Note: the PDK is modified. The flow below ran on ASAP7 with modified .lib files, in which the cells' delays, pin capacitances and power were randomly rescaled. The results are therefore not those of the original ASAP7. The other PDK files (.lef, .gds, wire RC) are unchanged.

`config.mk`:
```
export PLATFORM = asap7
export DESIGN_NAME = mips_cpu_div_iter
export DESIGN_NICKNAME = d
export VERILOG_FILES = /design/src/rtl/mips_cpu_div_iter.sv
export SDC_FILE = /design/constraint.sdc
export NUM_CORES = 1
export LEC_CHECK = 0
export BUFFER_PORTS_ARGS = -buffer_cell BUFx3_ASAP7_75t_R
export CORE_ASPECT_RATIO = 1.2
export CORE_MARGIN = 1
export CORE_UTILIZATION = 50
export CORNER = TC
export DETAILED_ROUTE_END_ITERATION = 10
export HOLD_SLACK_MARGIN = 8.0
export PLACE_DENSITY = 0.77
export REMOVE_ABC_BUFFERS = 1
export SYNTH_ARGS = -nofsm -noshare
export SYNTH_HDL_FRONTEND = slang
export SYNTH_SLANG_ARGS = --single-unit
export TC_NLDM_LIB_FILES = /design/modified/asap7sc7p5t_AO_RVT_TT_nldm_211120.lib /design/modified/asap7sc7p5t_INVBUF_RVT_TT_nldm_220122.lib /design/modified/asap7sc7p5t_OA_RVT_TT_nldm_211120.lib /design/modified/asap7sc7p5t_SIMPLE_RVT_TT_nldm_211120.lib /design/modified/asap7sc7p5t_SEQ_RVT_TT_nldm_220123.lib
```
`constraint.sdc`:
```
# times in ps, capacitances in fF
create_clock -name clk -period 1025 [get_ports clk]
set_input_delay 0 -clock clk [delete_from_list [all_inputs] [get_ports clk]]
set_output_delay 0 -clock clk [all_outputs]
set_load 0.5 [all_outputs]
```
`src/rtl/mips_cpu_div_iter.sv`:
```
// Iterative restoring divider for the MIPS DIV/DIVU path: magnitudes in, sign-corrected
// quotient (LO) and remainder (HI) out, with a one-edge fast path for divide-by-zero.
module mips_cpu_div_iter #(
    parameter int WIDTH          = 32,
    parameter int BITS_PER_CYCLE = 1
) (
    input  logic             clk,
    input  logic             reset,
    input  logic             start,
    input  logic             sign,
    input  logic [WIDTH-1:0] dividend,
    input  logic [WIDTH-1:0] divisor,
    output logic [WIDTH-1:0] quotient,
    output logic [WIDTH-1:0] remainder,
    output logic             busy,
    output logic             done,
    output logic             dbz
);

    localparam int N  = WIDTH / BITS_PER_CYCLE;
    localparam int CW = $clog2(N + 1);

    typedef enum logic [1:0] {IDLE, ITER, FIN} state_t;

    state_t           state, state_next;
    logic [WIDTH-1:0] acc;       // dividend bits shift out the top, quotient bits shift in the bottom
    logic [WIDTH-1:0] dsr;
    logic [WIDTH-1:0] prem;
    logic [CW-1:0]    cnt;
    logic             negq, negr, zdiv;

    logic [WIDTH-1:0] acc_next, prem_next;
    logic [WIDTH:0]   trial;

    function automatic logic [WIDTH-1:0] mag(input logic [WIDTH-1:0] v, input logic s);
        return (s && v[WIDTH-1]) ? -v : v;
    endfunction

    always_ff @(posedge clk) begin
        if (reset) state <= IDLE;
        else       state <= state_next;
    end

    always_comb begin
        state_next = state;
        case (state)
            IDLE: if (start) state_next = (divisor == '0) ? FIN : ITER;
            ITER: if (cnt == CW'(N - 1)) state_next = FIN;
            FIN:  state_next = IDLE;
            default: state_next = IDLE;
        endcase
    end

    // NOTE: blocking assignments here are intentional -- each unrolled step must see the
    // remainder produced by the previous step within the same cycle.
    always_comb begin
        trial     = '0;
        prem_next = prem;
        acc_next  = acc;
        for (int k = 0; k < BITS_PER_CYCLE; k++) begin
            trial    = {prem_next, acc_next[WIDTH-1]};
            acc_next = {acc_next[WIDTH-2:0], 1'b0};
            if (trial >= {1'b0, dsr}) begin
                trial       = trial - {1'b0, dsr};
                acc_next[0] = 1'b1;
            end
            prem_next = trial[WIDTH-1:0];
        end
    end

    always_ff @(posedge clk) begin
        if (reset) begin
            quotient  <= '0;
            remainder <= '0;
            busy      <= 1'b0;
            done      <= 1'b0;
            dbz       <= 1'b0;
            acc       <= '0;
            dsr       <= '0;
            prem      <= '0;
            cnt       <= '0;
            negq      <= 1'b0;
            negr      <= 1'b0;
            zdiv      <= 1'b0;
        end else begin
            done <= 1'b0;
            case (state)
                IDLE: begin
                    if (start) begin
                        busy <= 1'b1;
                        dbz  <= 1'b0;
                        zdiv <= (divisor == '0);
                        // The zero-divisor path must return the raw dividend, so skip the magnitude.
                        acc  <= (divisor == '0) ? dividend : mag(dividend, sign);
                        dsr  <= mag(divisor, sign);
                        negq <= sign & (dividend[WIDTH-1] ^ divisor[WIDTH-1]);
                        negr <= sign & dividend[WIDTH-1];
                        prem <= '0;
                        cnt  <= '0;
                    end
                end
                ITER: begin
                    acc  <= acc_next;
                    prem <= prem_next;
                    cnt  <= cnt + 1'b1;
                end
                FIN: begin
                    busy <= 1'b0;
                    done <= 1'b1;
                    if (zdiv) begin
                        quotient  <= '1;
                        remainder <= acc;
                        dbz       <= 1'b1;
                    end else begin
                        quotient  <= negq ? -acc  : acc;
                        remainder <= negr ? -prem : prem;
                        dbz       <= 1'b0;
                    end
                end
                default: busy <= 1'b0;
            endcase
        end
    end

endmodule
```
`asap7_excerpts/config.mk`:
```
# From asap7/config.mk (excerpt)
# A value set with ?= is a default, which the design's own settings replace.
export DONT_USE_CELLS          = *x1p*_ASAP7* *xp*_ASAP7*
export DONT_USE_CELLS          += SDF* ICG*
export IO_PLACER_H             ?= M4
export IO_PLACER_V             ?= M5
export PLACE_DENSITY ?= 0.60
export MIN_ROUTING_LAYER       ?= M2
export MIN_CLK_ROUTING_LAYER   ?= M4
export MAX_ROUTING_LAYER       ?= M7
```
`asap7_excerpts/tech.lef`:
```
# From asap7/lef/asap7_tech_1x_201209.lef (excerpt)
LAYER M2
  TYPE ROUTING ;
  DIRECTION HORIZONTAL ;
  WIDTH 0.018 ;
  PITCH 0.045 0.036 ;
END M2
LAYER M3
  TYPE ROUTING ;
  DIRECTION VERTICAL ;
  PITCH 0.036 ;
  WIDTH 0.018 ;
END M3
LAYER M4
  TYPE ROUTING ;
  DIRECTION HORIZONTAL ;
  PITCH 0.048 ;
  WIDTH 0.024 ;
END M4
LAYER M5
  TYPE ROUTING ;
  DIRECTION VERTICAL ;
  PITCH 0.048 ;
  WIDTH 0.024 ;
END M5
LAYER M6
  TYPE ROUTING ;
  DIRECTION HORIZONTAL ;
  PITCH 0.064 ;
  WIDTH 0.032 ;
END M6
LAYER M7
  TYPE ROUTING ;
  DIRECTION VERTICAL ;
  PITCH 0.064 ;
  WIDTH 0.032 ;
  TYPE ROUTING ;
  DIRECTION VERTICAL ;
END M7
# From asap7/lef/asap7sc7p5t_28_R_1x_220121a.lef (excerpt)
SITE asap7sc7p5t
  CLASS CORE ;
  SIZE 0.054 BY 0.270 ;
END asap7sc7p5t
```
`asap7_excerpts/setRC.tcl`:
```
# From asap7/setRC.tcl (excerpt)
# kohm/um and fF/um, for estimates until the routed wires are extracted.
set_layer_rc -layer M2 -resistance 4.62311E-02 -capacitance 1.84542E-01
set_layer_rc -layer M3 -resistance 3.63251E-02 -capacitance 1.53955E-01
set_layer_rc -layer M4 -resistance 2.03083E-02 -capacitance 1.89434E-01
set_layer_rc -layer M5 -resistance 1.93005E-02 -capacitance 1.71593E-01
set_layer_rc -layer M6 -resistance 1.18619E-02 -capacitance 1.76146E-01
set_layer_rc -layer M7 -resistance 1.25311E-02 -capacitance 1.47030E-01
set_wire_rc -signal -resistance 3.23151E-02 -capacitance 1.73323E-01
set_wire_rc -clock -resistance 5.13971E-02 -capacitance 1.44549E-01
```
`asap7_excerpts/modified/cells.lib`:
```
/* Modified .lib (not the original ASAP7 values) */
/* An excerpt, not the whole library; the values are the modified ones that the flow read. It holds,
   for a selection of cell families, the type with the most total area after synthesis of the first
   run. It also covers part of the worst setup path after synthesis of the first run. Some of that
   path's arcs have their delay table, with only the index points near the path's slews and loads.
   Where several tables fit an arc's edges, the slowest sets its delay; tables that set no delay on
   this path are left out. Further tables are examples, with their first few index points only.
   Units and nominal conditions, the same in each file, are given once. Everything else is left out.
   */
/* /design/modified/asap7sc7p5t_AO_RVT_TT_nldm_211120.lib (modified) */
library (asap7sc7p5t_AO_RVT_TT_nldm_211120) {
  delay_model : table_lookup;
  capacitive_load_unit (1,ff);
  leakage_power_unit : "1pW";
  time_unit : "1ps";
  voltage_unit : "1V";
  nom_voltage : 0.7;
  lu_table_template (delay_template_7x7_x1) {
    variable_1 : input_net_transition;
    variable_2 : total_output_net_capacitance;
  }
  cell (AO21x1_ASAP7_75t_R) {
    area : 0.08748;
    leakage_power () {
      value : 83.7198;
    }
    pin (Y) {
      direction : output;
      function : "(A1 * A2) + (B)";
    }
    pin (A1) {
      direction : input;
      capacitance : 0.500422;
    }
    pin (A2) {
      direction : input;
      capacitance : 0.513018;
    }
    pin (B) {
      direction : input;
      capacitance : 0.513663;
    }
  }
  cell (AOI221x1_ASAP7_75t_R) {
    area : 0.20412;
    pin (Y) {
      direction : output;
      function : "(!A1 * !B1 * !C) + (!A1 * !B2 * !C) + (!A2 * !B1 * !C) + (!A2 * !B2 * !C)";
      timing () {
        related_pin : "B1";
        timing_sense : negative_unate;
        timing_type : combinational;
        when : "(A1 * !A2 * B2 * !C)";
        cell_rise (delay_template_7x7_x1) {
          index_1 ("10, 20, 40");
          index_2 ("1.44, 2.88, 5.76");
          values ( \
            "15.9161, 23.0748, 37.2484", \
            "18.0406, 25.216, 39.4756", \
            "21.7526, 29.5508, 43.8412" \
          );
        }
      }
    }
    pin (A1) {
      direction : input;
      capacitance : 0.794049;
    }
    pin (A2) {
      direction : input;
      capacitance : 0.751916;
    }
    pin (B1) {
      direction : input;
      capacitance : 0.793764;
    }
    pin (B2) {
      direction : input;
      capacitance : 0.756995;
    }
    pin (C) {
      direction : input;
      capacitance : 0.782329;
    }
  }
}
/* /design/modified/asap7sc7p5t_INVBUF_RVT_TT_nldm_220122.lib (modified) */
library (asap7sc7p5t_INVBUF_RVT_TT_nldm_211120) {
  lu_table_template (delay_template_7x7_x1) {
    variable_1 : input_net_transition;
    variable_2 : total_output_net_capacitance;
  }
  cell (BUFx2_ASAP7_75t_R) {
    area : 0.0729;
    leakage_power () {
      value : 88.6769;
    }
    pin (Y) {
      direction : output;
      function : "A";
    }
    pin (A) {
      direction : input;
      capacitance : 0.55565;
    }
  }
  cell (BUFx3_ASAP7_75t_R) {
    area : 0.08748;
    pin (Y) {
      direction : output;
      function : "A";
      timing () {
        related_pin : "A";
        timing_sense : positive_unate;
        timing_type : combinational;
        cell_rise (delay_template_7x7_x1) {
          index_1 ("5, 10, 20, 40");
          index_2 ("5.76, 11.52");
          values ( \
            "31.6286, 42.9699", \
            "34.1594, 45.5135", \
            "38.8238, 50.0561", \
            "46.5545, 57.9283" \
          );
        }
      }
    }
    pin (A) {
      direction : input;
      capacitance : 0.654774;
    }
  }
  cell (INVx1_ASAP7_75t_R) {
    area : 0.04374;
    leakage_power () {
      value : 33.7648;
    }
    pin (Y) {
      direction : output;
      function : "!A";
      timing () {
        related_pin : "A";
        timing_sense : negative_unate;
        timing_type : combinational;
        cell_fall (delay_template_7x7_x1) {
          index_1 ("20, 40, 80, 160");
          index_2 ("0.72, 1.44, 2.88, 5.76, 11.52");
          values ( \
            "11.521, 15.2467, 20.9779, 31.5746, 52.8949", \
            "15.1267, 20.3178, 28.0248, 39.9559, 61.1667", \
            "19.7875, 27.0384, 37.8441, 53.7424, 77.5613", \
            "25.6711, 35.6123, 50.5767, 72.6503, 105.027" \
          );
        }
      }
    }
    pin (A) {
      direction : input;
      capacitance : 0.570334;
    }
  }
}
/* /design/modified/asap7sc7p5t_OA_RVT_TT_nldm_211120.lib (modified) */
library (asap7sc7p5t_OA_RVT_TT_nldm_211120) {
  lu_table_template (delay_template_7x7_x1) {
    variable_1 : input_net_transition;
    variable_2 : total_output_net_capacitance;
  }
  power_lut_template (power_template_7x7_x1) {
    variable_1 : input_transition_time;
    variable_2 : total_output_net_capacitance;
  }
  cell (OA211x2_ASAP7_75t_R) {
    area : 0.11664;
    leakage_power () {
      value : 101.405;
    }
    pin (Y) {
      direction : output;
      function : "(A1 * B * C) + (A2 * B * C)";
      internal_power () {
        related_pin : "C";
        when : "(!A1 * A2 * B)";
        rise_power (power_template_7x7_x1) {
          index_1 ("5, 10");
          index_2 ("1.44, 2.88, 5.76");
          values ( \
            "0.167855, 0.173368, 0.180413", \
            "0.166097, 0.171735, 0.179263" \
          );
        }
      }
    }
    pin (A1) {
      direction : input;
      capacitance : 0.502735;
    }
    pin (A2) {
      direction : input;
      capacitance : 0.532415;
    }
    pin (B) {
      direction : input;
      capacitance : 0.405626;
    }
    pin (C) {
      direction : input;
      capacitance : 0.416588;
    }
  }
  cell (OA21x2_ASAP7_75t_R) {
    area : 0.10206;
    pin (Y) {
      direction : output;
      function : "(A1 * B) + (A2 * B)";
      timing () {
        related_pin : "A1";
        timing_sense : positive_unate;
        timing_type : combinational;
        cell_rise (delay_template_7x7_x1) {
          index_1 ("40, 80");
          index_2 ("1.44, 2.88, 5.76");
          values ( \
            "32.0491, 35.8209, 42.3178", \
            "39.8736, 43.7468, 50.3113" \
          );
        }
      }
    }
    pin (A1) {
      direction : input;
      capacitance : 0.571325;
    }
    pin (A2) {
      direction : input;
      capacitance : 0.602438;
    }
    pin (B) {
      direction : input;
      capacitance : 0.589834;
    }
  }
}
/* /design/modified/asap7sc7p5t_SIMPLE_RVT_TT_nldm_211120.lib (modified) */
library (asap7sc7p5t_SIMPLE_RVT_TT_nldm_211120) {
  lu_table_template (delay_template_7x7_x1) {
    variable_1 : input_net_transition;
    variable_2 : total_output_net_capacitance;
  }
  power_lut_template (power_template_7x7_x1) {
    variable_1 : input_transition_time;
    variable_2 : total_output_net_capacitance;
  }
  cell (AND2x2_ASAP7_75t_R) {
    area : 0.08748;
    leakage_power () {
      value : 56.9187;
    }
    pin (Y) {
      direction : output;
      function : "(A * B)";
      timing () {
        related_pin : "B";
        timing_sense : positive_unate;
        timing_type : combinational;
        cell_fall (delay_template_7x7_x1) {
          index_1 ("5, 10, 20");
          index_2 ("1.44, 2.88, 5.76");
          values ( \
            "17.2969, 20.1129, 24.934", \
            "18.8351, 21.6666, 26.4851", \
            "22.179, 24.9921, 29.8239" \
          );
        }
      }
    }
    pin (A) {
      direction : input;
      capacitance : 0.473659;
    }
    pin (B) {
      direction : input;
      capacitance : 0.515796;
    }
  }
  cell (MAJx2_ASAP7_75t_R) {
    area : 0.13122;
    leakage_power () {
      value : 114.052;
    }
    pin (Y) {
      direction : output;
      function : "(A * B) + (A * C) + (B * C)";
      timing () {
        related_pin : "C";
        timing_sense : positive_unate;
        timing_type : combinational;
        when : "(!A * B)";
        cell_fall (delay_template_7x7_x1) {
          index_1 ("5, 10, 20, 40, 80");
          index_2 ("1.44, 2.88");
          values ( \
            "31.439, 35.5586", \
            "33.3238, 37.4484", \
            "36.6631, 40.7887", \
            "42.7133, 46.8258", \
            "51.7837, 56.0867" \
          );
        }
      }
    }
    pin (A) {
      direction : input;
      capacitance : 0.717142;
    }
    pin (B) {
      direction : input;
      capacitance : 1.35325;
    }
    pin (C) {
      direction : input;
      capacitance : 1.15081;
    }
  }
  cell (NAND2x1_ASAP7_75t_R) {
    area : 0.08748;
    leakage_power () {
      value : 56.566;
    }
    pin (Y) {
      direction : output;
      function : "(!A) + (!B)";
      timing () {
        related_pin : "A";
        timing_sense : negative_unate;
        timing_type : combinational;
        cell_rise (delay_template_7x7_x1) {
          index_1 ("5, 10");
          index_2 ("0.72, 1.44");
          values ( \
            "11.2073, 14.4086", \
            "13.0599, 16.3663" \
          );
        }
      }
    }
    pin (A) {
      direction : input;
      capacitance : 1.12881;
    }
    pin (B) {
      direction : input;
      capacitance : 1.12898;
    }
  }
  cell (NOR2x1_ASAP7_75t_R) {
    area : 0.08748;
    leakage_power () {
      value : 41.852;
    }
    pin (Y) {
      direction : output;
      function : "(!A * !B)";
      timing () {
        related_pin : "A";
        timing_sense : negative_unate;
        timing_type : combinational;
        cell_rise (delay_template_7x7_x1) {
          index_1 ("5, 10, 20");
          index_2 ("0.72, 1.44");
          values ( \
            "8.35653, 10.8827", \
            "9.71036, 12.2565", \
            "11.8598, 14.693" \
          );
        }
      }
    }
    pin (A) {
      direction : input;
      capacitance : 1.00136;
    }
    pin (B) {
      direction : input;
      capacitance : 1.01718;
    }
  }
  cell (OR3x1_ASAP7_75t_R) {
    area : 0.08748;
    leakage_power () {
      value : 81.0049;
    }
    pin (Y) {
      direction : output;
      function : "(A) + (B) + (C)";
      timing () {
        related_pin : "A";
        timing_sense : positive_unate;
        timing_type : combinational;
        cell_rise (delay_template_7x7_x1) {
          index_1 ("5, 10");
          index_2 ("0.72, 1.44");
          values ( \
            "11.0429, 13.5829", \
            "12.4337, 14.969" \
          );
        }
      }
    }
    pin (A) {
      direction : input;
      capacitance : 0.680235;
    }
    pin (B) {
      direction : input;
      capacitance : 0.636021;
    }
    pin (C) {
      direction : input;
      capacitance : 0.63635;
    }
  }
  cell (XNOR2x2_ASAP7_75t_R) {
    area : 0.16038;
    leakage_power () {
      value : 94.6148;
    }
    pin (Y) {
      direction : output;
      function : "(A * B) + (!A * !B)";
      timing () {
        related_pin : "B";
        timing_sense : negative_unate;
        timing_type : combinational;
        when : "!A";
        cell_rise (delay_template_7x7_x1) {
          index_1 ("5, 10");
          index_2 ("1.44, 2.88");
          values ( \
            "31.303, 34.9688", \
            "33.0085, 36.6498" \
          );
        }
      }
      internal_power () {
        related_pin : "B";
        when : "!A";
        rise_power (power_template_7x7_x1) {
          index_1 ("5, 10");
          index_2 ("1.44, 2.88");
          values ( \
            "0.435825, 0.442801", \
            "0.432301, 0.438988" \
          );
        }
      }
    }
    pin (A) {
      direction : input;
      capacitance : 1.21582;
    }
    pin (B) {
      direction : input;
      capacitance : 1.17544;
    }
  }
}
/* /design/modified/asap7sc7p5t_SEQ_RVT_TT_nldm_220123.lib (modified) */
library (asap7sc7p5t_SEQ_RVT_TT_nldm_220123) {
  lu_table_template (delay_template_7x7) {
    variable_1 : input_net_transition;
    variable_2 : total_output_net_capacitance;
  }
  power_lut_template (passive_power_template_7x1) {
    variable_1 : input_transition_time;
  }
  cell (DFFHQNx1_ASAP7_75t_R) {
    area : 0.2916;
    leakage_power () {
      value : 121.761;
    }
    pin (QN) {
      direction : output;
      function : "IQN";
      timing () {
        related_pin : "CLK";
        timing_sense : non_unate;
        timing_type : rising_edge;
        cell_rise (delay_template_7x7) {
          index_1 ("5, 10");
          index_2 ("0.72, 1.44");
          values ( \
            "43.1348, 47.6178", \
            "44.7224, 49.2105" \
          );
        }
      }
    }
    pin (CLK) {
      direction : input;
      capacitance : 0.450999;
      internal_power () {
        when : "(!D * !QN)";
        fall_power (passive_power_template_7x1) {
          index_1 ("5, 10");
          values ( \
            "0.855017, 0.849903" \
          );
        }
      }
    }
    pin (D) {
      direction : input;
      capacitance : 0.530881;
    }
    ff (IQN,IQNN) {
      clocked_on : "CLK";
      next_state : "!D";
    }
  }
}
```
(results with the modified .lib)
After elaboration in Yosys (flattened, before gate mapping):

Cells that the tools add are included.
Widths: inputs -> output; s select.

* bits in registers: 174
* input bits: 68
* output and inout port bits: 67
* word-level logic and storage cells: 65

* $add $sub $neg: 6
* order comparisons: 1
* eq/ne operators: 5
* multiplexer cells: 25
* bitwise logic cells: 4
* reduce and logical (&&, ||, !) cells: 11

Operators with widths (count)
* $mux 32: 10
* $neg 32->32: 4
* $pmux 32 s2: 2
* $ge 33x32->1: 1
* $logic_not 32->1: 1
* $sub 32x32->32: 1
* $pmux 6 s2: 1
* $reduce_and 2->1: 5
* $add 6x1->6 const B: 1
* $eq 6x5->1 const B: 1
* $mux 2: 3
* $mux 6: 1
* $mux 1: 5
* $ne 2x2->1 const B: 2
* $pmux 1 s2: 2
* $pmux 2 s2: 1
* $reduce_bool 2->1: 2
* $and 1x1->1: 2
* $eq 2x1->1 const B: 1
* $eq 2x2->1 const B: 1
* $logic_and 1x1->1: 2
* $logic_not 2->1: 1
* $not 1->1: 1
* $xor 1x1->1: 1

Logic depth before layout (Yosys ltp):

Gate-level depths: netlist of the first run.

* word-level depth: 5
* mapped depth: 14
* mapped depth without buffers: 13

Worst setup path after synthesis of the first run:

Ideal clock, no wire load.

* path kind: flip-flop to flip-flop
* start: reg prem[0]
* end: reg prem[18]
* library setup time: 18.4 ps
* arrival: 469.4 ps
* required time: 1006.6 ps
* setup slack: 537.2 ps
* cell stages (with the launch flop): 15
* buffers on the path: 2
* period minus slack after synthesis: 487.8 ps
* cell sequence: DFFHQNx1 BUFx3 INVx1 FAx1 INVx1 MAJx2 MAJx2 AO21x1 AOI221x1 OA21x2 XNOR2x2 AND2x2 XNOR2x2 AO32x1 BUFx2

* longest elaborated chain between the ends: 3
* elaborated cells on any way between the ends: 4
* those cells by class: add/sub: 1; order compare: 1; mux: 2

Ends and longest elaborated chain
* start: declaration: RTL line 28 `logic [WIDTH-1:0] prem;`
* start signal: assignment: RTL line 104 `prem <= prem_next;`
* $sub 32x32->32 / $ge 33x32->1 (equally long branches): RTL line 64, 63
* $mux 32 *: RTL line 63 `if (trial >= {1'b0, dsr}) begin`
* $pmux 32 s2 *: RTL line 87 `case (state)`

Mark *: on every way between the ends. The rest lies on a longest branch, timed or not.
A chain may end at the register's enable or synchronous reset.

Worst setup path in the final report of the first run:

* start: reg prem[0]
* end: reg prem[20]

Same word-level chain as after synthesis.

Use of the excerpt's cells after synthesis of the first run:

Cells by type
* DFFHQNx1: count 174, area 50.738 µm²
* XNOR2x2: count 132, area 21.170 µm²
* OA211x2: count 97, area 11.314 µm²
* BUFx2: count 119, area 8.675 µm²
* AND2x2: count 92, area 8.048 µm²
* OR3x1: count 92, area 8.048 µm²
* AO21x1: count 90, area 7.873 µm²
* INVx1: count 159, area 6.955 µm²
* OA21x2: count 68, area 6.940 µm²
* NAND2x1: count 63, area 5.511 µm²
* NOR2x1: count 31, area 2.712 µm²
* MAJx2: count 19, area 2.493 µm²
* BUFx3: count 10, area 0.875 µm²
* AOI221x1: count 2, area 0.408 µm²
* types not in the excerpt (29): count 403, area 49.499 µm²
* total: count 1551, area 191.260 µm²

Slew, load and delay along the worst setup path after synthesis of the first run:

Ideal clock, no wire load.

* path kind: flip-flop to flip-flop
* clock arrival at the launching flip-flop: 0.0 ps

Arc by arc
* DFFHQNx1: timing arc CLK->QN, edge in and out rise->rise, input slew 0.0 ps, fanout 1, output load 0.65 fF, arc delay 41.1 ps
* BUFx3: timing arc A->Y, edge in and out rise->rise, input slew 15.9 ps, fanout 10, output load 6.64 fF, arc delay 38.6 ps
* INVx1: timing arc A->Y, edge in and out rise->fall, input slew 34.0 ps, fanout 4, output load 4.35 fF, arc delay 31.8 ps
* FAx1: timing arc B->CON, edge in and out fall->rise, input slew 40.0 ps, fanout 2, output load 1.75 fF, arc delay 46.2 ps
* INVx1: timing arc A->Y, edge in and out rise->fall, input slew 62.4 ps, fanout 1, output load 1.15 fF, arc delay 21.5 ps
* MAJx2: timing arc C->Y, edge in and out fall->fall, input slew 24.3 ps, fanout 1, output load 1.15 fF, arc delay 37.1 ps
* MAJx2: timing arc C->Y, edge in and out fall->fall, input slew 13.5 ps, fanout 3, output load 2.08 fF, arc delay 36.3 ps
* AO21x1: timing arc A1->Y, edge in and out fall->fall, input slew 16.9 ps, fanout 4, output load 2.78 fF, arc delay 26.6 ps
* AOI221x1: timing arc B1->Y, edge in and out fall->rise, input slew 19.6 ps, fanout 4, output load 3.38 fF, arc delay 27.6 ps
* OA21x2: timing arc A1->Y, edge in and out rise->rise, input slew 44.8 ps, fanout 1, output load 1.18 fF, arc delay 32.3 ps
* XNOR2x2: timing arc B->Y, edge in and out rise->fall, input slew 12.2 ps, fanout 1, output load 0.52 fF, arc delay 37.6 ps
* AND2x2: timing arc B->Y, edge in and out fall->fall, input slew 10.1 ps, fanout 1, output load 1.04 fF, arc delay 18.1 ps
* XNOR2x2: timing arc B->Y, edge in and out fall->rise, input slew 8.4 ps, fanout 1, output load 0.42 fF, arc delay 29.9 ps
* AO32x1: timing arc A3->Y, edge in and out rise->rise, input slew 9.4 ps, fanout 1, output load 0.56 fF, arc delay 19.6 ps
* BUFx2: timing arc A->Y, edge in and out rise->rise, input slew 11.3 ps, fanout 1, output load 0.53 fF, arc delay 24.9 ps

* arrival: 469.4 ps
* required time: 1006.6 ps
* setup slack: 537.2 ps

(results with the modified .lib)
==> metrics, run 1 <==
Internal 0.000639 W; most area-hungry cell type in the Yosys netlist DFFHQNx1; part of the Yosys area used for sequential elements 0.265; crit-path max FO 10; Mapped Avg Cell Area between 0.1 and 0.15 um^2; sw frac 0.258; Root Buffer BUFx8; routed via count 15.2k; fill cell count 1902; die span in x between 15 and 20 um; part of the cycle the worst path needs 0.503; critical path endpoint category flop; multi-input logic area around 120 um^2; total power divided by cell area approximately 3800 nW/um^2; grt total ovfl 0; biggest area contributors in the synthesized netlist DFFHQNx1, XNOR2x2, OA211x2; total CTS buffers 17; worst min path class in2reg; wire length on M3 2320 um; number of design rule violations left after detail routing 0; count of final setup violators 0; total area of sequential cells 50.7 um^2; combinational share of power 0.297; CTS tree built; clock tree sinks between 150 and 200; type of the setup path with the least slack reg2reg; layout overhead on the synthesized area 17.5%; max capacitance violation total 0; core area approximately 380 um^2; Total Routed Length 4390 um; average wire per cell in the routed design 2.18 um; number of hold violations in the final report 0; Slew HR 0.128; maximum count of clock buffers along a single path 2; Period minus WS final 516 ps; required arrival time at the worst endpoint between 1000 and 1500 ps; most frequent standard cell in the layout excluding fill and tap cells BUFx2; sum of routed wire segments on M2 ~1500 um; highest-delay cell along the critical path DFFHQNx1; number of antenna repair diodes 0; Total Nets Final around 1.9k; top flip-flop cell by instance count after synthesis DFFHQNx1; 1st-pass router iterations 4; crit-path max cell delay approximately 78 ps; topmost layer with routed signal wires M5; unrepaired setup endpoints after global routing false; M4 WL post-DR 429 um; Net Sw Power 0.000222 W; floorplan die area roughly 470 um^2; highest-count cells in the layout ignoring fill and taps BUFx2, DFFHQNx1, INVx1; top achievable clock speed ~1.9 GHz; number of routed nets with antenna violations 0; via count of the first global-routing pass roughly 14k; run status finished, final reports clean; share of post-route cells with drive strength above 1 0.518; drt via density approximately 7.6; global-route usage over all layers 0.114; Synth Register Bits ~170; launch point of the worst reg-to-reg path prem[0]; detailed router's first-iteration violation count ~350; asr flop ratio synth 0; Synth Instances around 1.6k; startpoint type of the worst setup path flop; clock latency on the worst-skew pair 122 ps; Total Neg Setup Slack 0 ps; floorplan row count 79; Gates resized, CTS repair 0; Static Leak around 130 nW; Min-Delay Startpoint divisor[9]; maximum vdd ir drop 0.00171 V; number of max-slew violations in the final report 0; worst slack on hold paths roughly 9.8 ps; placed insts between 1.5k and 2k; startpoint of the worst setup timing path prem[0]; Yosys warning total 1; # IOs 135; relative contribution of sequential cells to total power 0.413; cell-by-cell listing of the critical path INVx1 > FAx1 > INVx1 > MAJx2 > MAJx2 > AO21x1 > AO221x1 > AO211x2 > XOR2x2 > AND2x2 > XNOR2x2 > AO32x1; transition at the pin with the smallest max-transition slack about 280 ps; post-route non-filler standard cell count ~2k; clock network fraction of total power 0.291; arrival time at the worst endpoint approximately 630 ps; count of H-tree levels built during CTS 4; starting density of the core 0.503; Cell variety after synth between 40 and 50; vertical die dimension around 23 um; cell family with most CP delay adder cells; Buf/Inv on CP 2; pin count of the biggest net entering global routing a little under 100; post-CTS clock slew at the launch and capture registers of the worst setup and hold paths ~20 ps; synthesized area 191 um^2; final HPWL from detailed placement approximately 3000 um; Worst Skew 9.94 ps; Placer Congestion between 0.6 and 0.7; global-route wire length before repair ~6900 um; Yosys top cell area share 0.265; count of input and output buffers approximately 130
==> state kept, by name, summed over array words and instances (netlist names) <==
register / count
negr: 1
dsr: 32
remainder: 32
dbz: 1
cnt: 6
zdiv: 1
acc: 32
prem: 32
quotient: 32
state: 2
negq: 1
busy: 1
done: 1
==> per-layer routing <==
metal	up-vias	global-route usage
M4	114	0.0223
M6	0	0
M7	-	0
M1	5956	-
M2	8284	0.243
M3	892	0.254
M5	0	0.0307
==> cell usage after synthesis, types with 17 or more instances <==
cell type    n
AND2x2      92
XNOR2x2    132
OA21x2      68
AND3x1      65
INVx1      159
AOI21x1     23
NOR2x1      31
BUFx2      119
AO221x1     32
DFFHQNx1   174
XOR2x2      41
MAJx2       19
OAI21x1     23
OR3x1       92
AO32x1      33
AOI22x1     17
AO21x1      90
OA211x2     97
AOI211x1    19
OR2x2       57
NAND2x1     63
==> through the flow <==
stage,cell area (um^2),util,setup slack (ps),power (W)
3_3_place_gp,198,0.521,533,0.000587
2_1_floorplan,181,-,364,0.000548
6_report,225,0.591,509,0.000861
3_5_place_dp,198,0.521,523,0.000590
5_1_grt,225,0.591,500,0.000880
4_1_cts,225,0.591,516,0.000860
==> worst min-delay path, cell delays in order <==
cell	delay [ps]
BUFx2	19
BUFx3	24
OR3x1	13
OR4x2	22
AOI21x1	9
OR3x1	22
OA211x2	33
==> layout make-up <==
type / count / area share
clock buffer: 24 / 0.0288
sequential: 174 / 0.226
clock inverter: 7 / 0.00279
tap: 158 / 0.0205
inverter: 160 / 0.0313
multi-input combinational: 1083 / 0.549
timing repair buffer: 409 / 0.142
==> cell families (layout without fill, tap and decap cells) <==
kind of cell	count (synthesis)	count (layout)	share of synthesized area
and+or+nand+nor	445	445	0.209
DFF	174	174	0.265
buffers and inverters	294	600	0.0901
AOI/OAI and AO/OA	437	437	0.269
xor gates and xnor gates	181	181	0.152
adders and majority gates	20	20	0.0141
==> final timing paths <==
kind	to	slack [ps]	cells past startpoint
setup / recovery	prem[20]	509	12
hold / removal	dsr[10]	10	7
hold reg to reg	remainder[13]	51	1
setup reg to reg	prem[20]	509	12
==> power by group through the flow <==
stage          logic (W)  clock network [W]  registers [W]
4_1_cts         0.000254           0.000252       0.000355
6_report        0.000255           0.000250       0.000355
3_3_place_gp    0.000221                  0       0.000367
3_5_place_dp    0.000223                  0       0.000367
2_1_floorplan   0.000183                  0       0.000365
5_1_grt         0.000266           0.000258       0.000356
==> what timing repair did <==
action / CTS / global route
setup buffers: 0 / 0
endpoints found under the setup margin: 0 / 0
hold buffers: 267 / 0
endpoints found under the hold margin: 123 / 0
No activity file was read; power rests on OpenSTA's default activity.
==> run 2, diff against run 1 <==
--- a/config.mk
+++ b/config.mk
@@ -12,7 +12,7 @@
 export CORNER = TC
 export DETAILED_ROUTE_END_ITERATION = 10
 export HOLD_SLACK_MARGIN = 8.0
-export PLACE_DENSITY = 0.77
+export PLACE_DENSITY = 0.79
 export REMOVE_ABC_BUFFERS = 1
 export SYNTH_ARGS = -nofsm -noshare
 export SYNTH_HDL_FRONTEND = slang
==> constraint.sdc (replaced) <==
# times in ps, capacitances in fF
create_clock -name clk -period 473 [get_ports clk]
set_input_delay 0 -clock clk [delete_from_list [all_inputs] [get_ports clk]]
set_output_delay 0 -clock clk [all_outputs]
set_load 0.5 [all_outputs]
(results with the modified .lib)
==> run 2 against run 1 <==
Final area up 1.8%. Flip-flop and latch count unchanged. Largest cell class unchanged. Cell count up 2.0%. Clock power up 120%. Worst hold slack better by 4.1 ps. Highest routed layer unchanged. Setup slack worse by 500 ps. Routed wire length up 0.62%. Via count up 0.22%. Critical path type is now in2reg. Clock skew up 2.0 ps.
==> metrics, run 2 (same netlist as run 1, synthesis figures left out) <==
sum of routed wire segments on M2 1500 um (-0.13%); Slew HR 0.314 (+0.187); Static Leak 134 nW (+4.2%); drt via density 7.44 (-1.7%); combinational share of power 0.304 (+0.007); number of max-slew violations in the final report 0 (unchanged); most frequent standard cell in the layout excluding fill and tap cells BUFx2; post-CTS clock slew at the launch and capture registers of the worst setup and hold paths 20 ps (about the same); number of antenna repair diodes 0 (unchanged); number of routed nets with antenna violations 0 (unchanged); routed via count 15.3k (+0.22%); run status finished, final reports clean; count of final setup violators 0 (unchanged); # IOs 135 (unchanged); max capacitance violation total 0 (unchanged); startpoint type of the worst setup path input pin; worst min path class in2reg; detailed router's first-iteration violation count 289 (-18%); layout overhead on the synthesized area 19.5%; Total Routed Length 4420 um (+0.62%); maximum count of clock buffers along a single path 2 (unchanged); Total Nets Final 1953 (+2.0%); maximum vdd ir drop 0.00422 V (+150%); clock tree sinks 174 (unchanged); starting density of the core 0.503 (unchanged); M4 WL post-DR 438 um (+2.1%); relative contribution of sequential cells to total power 0.404 (-0.009); post-route non-filler standard cell count 2055 (+2.0%); average wire per cell in the routed design 2.15 um (-1.3%); highest-delay cell along the critical path OR4x2; placed insts 1756 (+2.3%); 1st-pass router iterations 6 (+2); Period minus WS final around 470 ps; grt total ovfl 0 (unchanged); clock latency on the worst-skew pair 123 ps (about the same); Internal 0.00140 W (+120%); number of hold violations in the final report 0 (unchanged); count of input and output buffers 134 (unchanged); type of the setup path with the least slack in2reg; pin count of the biggest net entering global routing 76 (-22%); core area 380 um^2 (unchanged); sw frac 0.257 (-0.000806); unrepaired setup endpoints after global routing false; crit-path max FO 15 (+5); required arrival time at the worst endpoint 572 ps (-563 ps); final core utilization 0.601 (+0.0104); final HPWL from detailed placement 3110 um (+2.2%); cell family with most CP delay simple AND/OR/NAND/NOR gates; wire length on M3 2370 um (+1.8%); clock network fraction of total power 0.291 (about the same); highest-count cells in the layout ignoring fill and taps BUFx2, BUFx3, DFFHQNx1; count of H-tree levels built during CTS 4 (unchanged); part of the cycle the worst path needs 0.984; floorplan row count 79 (unchanged); top achievable clock speed 2.15 GHz; number of design rule violations left after detail routing 0 (unchanged); crit-path max cell delay 51 ps (-27 ps); Gates resized, CTS repair 0 (unchanged); die span in x 19.9 um (unchanged); cell-by-cell listing of the critical path BUFx2 > BUFx3 > BUFx2 > OR5x1 > OR4x2 > OR4x1 > OR4x1 > OR4x1 > AND3x2 > BUFx6f > OA21x2 > XNOR2x1 > BUFx2 > AO21x1 > BUFx2 > AOI21x1 > BUFx2; floorplan die area 465 um^2 (unchanged); Net Sw Power 0.000484 W (+120%); vertical die dimension 23.4 um (unchanged); global-route wire length before repair 6890 um (-0.42%); most used cell along the critical path BUFx2; total CTS buffers 17 (unchanged); Placer Congestion 0.606 (-3.4%); total power divided by cell area 8250 nW/um^2 (+120%); via count of the first global-routing pass 14.2k (+0.20%); worst slack at placement 18.9 ps (-505 ps); Root Buffer BUFx8; Setup WS post-layout 7.51 ps (-502 ps); share of post-route cells with drive strength above 1 0.528 (+0.0102); critical path endpoint category flop; arrival time at the worst endpoint 565 ps (-62 ps); Worst Skew 11.9 ps (+2.01 ps); Buf/Inv on CP 7 (+5); transition at the pin with the smallest max-transition slack 219 ps (-59.7 ps); global-route usage over all layers 0.114 (-0.000534); CTS tree built
-- run 2: final timing paths --
kind	endpoint	slack (ps)	from	cells past startpoint
setup / recovery	acc[8]	8	divisor[0]	17
hold / removal	dsr[23]	14	divisor[22]	7
setup reg to reg	prem[20]	11	dsr[0]	13
hold reg to reg	quotient[27]	51	quotient[27]	1
-- run 2: timing repair --
| item | 4_1_cts | 5_1_grt |
|---|---|---|
| hold buffers | 265 | 0 |
| setup buffers | 0 | 2 |
| setup endpoints to repair | 0 | 1 |
| hold endpoints to repair | 151 | 0 |
-- run 2: per-layer routing --
metal / share of wire / track usage / vias to the layer above
M1: - / - / 6036
M2: 0.34 / 0.242 / 8240
M3: 0.54 / 0.257 / 898
M4: 0.099 / 0.0223 / 105
M5: 0.024 / 0.0259 / 0
M6: 0 / 0 / 0
M7: 0 / 0 / -
-- run 2: final cells by class --
class / instances / area, um^2
fillers: 1914 / 152
multi-input cells: 1083 / 123
flip-flops and latches: 174 / 50.7
repair buffers: 448 / 35.7
inverters: 160 / 7.04
clock buffers: 25 / 6.59
well taps: 158 / 4.61
clock inverters: 7 / 0.583
-- run 2: per-stage QoR --
stage / setup TNS (ps) / cell area (um^2) / hold slack [ps] / total power [W]
floorplan: -9476 / 181 / -5.37 / 0.00119
global placement: 0 / 202 / 46.0 / 0.00128
detailed placement: 0 / 202 / 46.1 / 0.00129
CTS: 0 / 228 / 8.86 / 0.00188
global route: 0 / 229 / 10.1 / 0.00192
finish: 0 / 229 / 13.8 / 0.00189
-- run 2: power groups by stage --
stage	Sequential (W)	Clock, W	Combinational [W]
after floorplan	0.000790	0	0.000397
final	0.000763	0.000550	0.000573
after CTS	0.000762	0.000551	0.000567
after global placement	0.000788	0	0.000497
after detailed placement	0.000788	0	0.000502
after global routing	0.000765	0.000566	0.000594
-- run 2: worst register-to-register path, stage delays in order, from the launching register on --
cell and delay (ps):
DFFHQNx1 51, INVx1 26, NAND2x1 22, FAx1 41
INVx1 23, MAJx2 38, MAJx2 38, AO21x1 30
AO221x1 36, AO211x2 28, XOR2x2 39, AND2x2 19
XNOR2x2 37, AO32x1 26
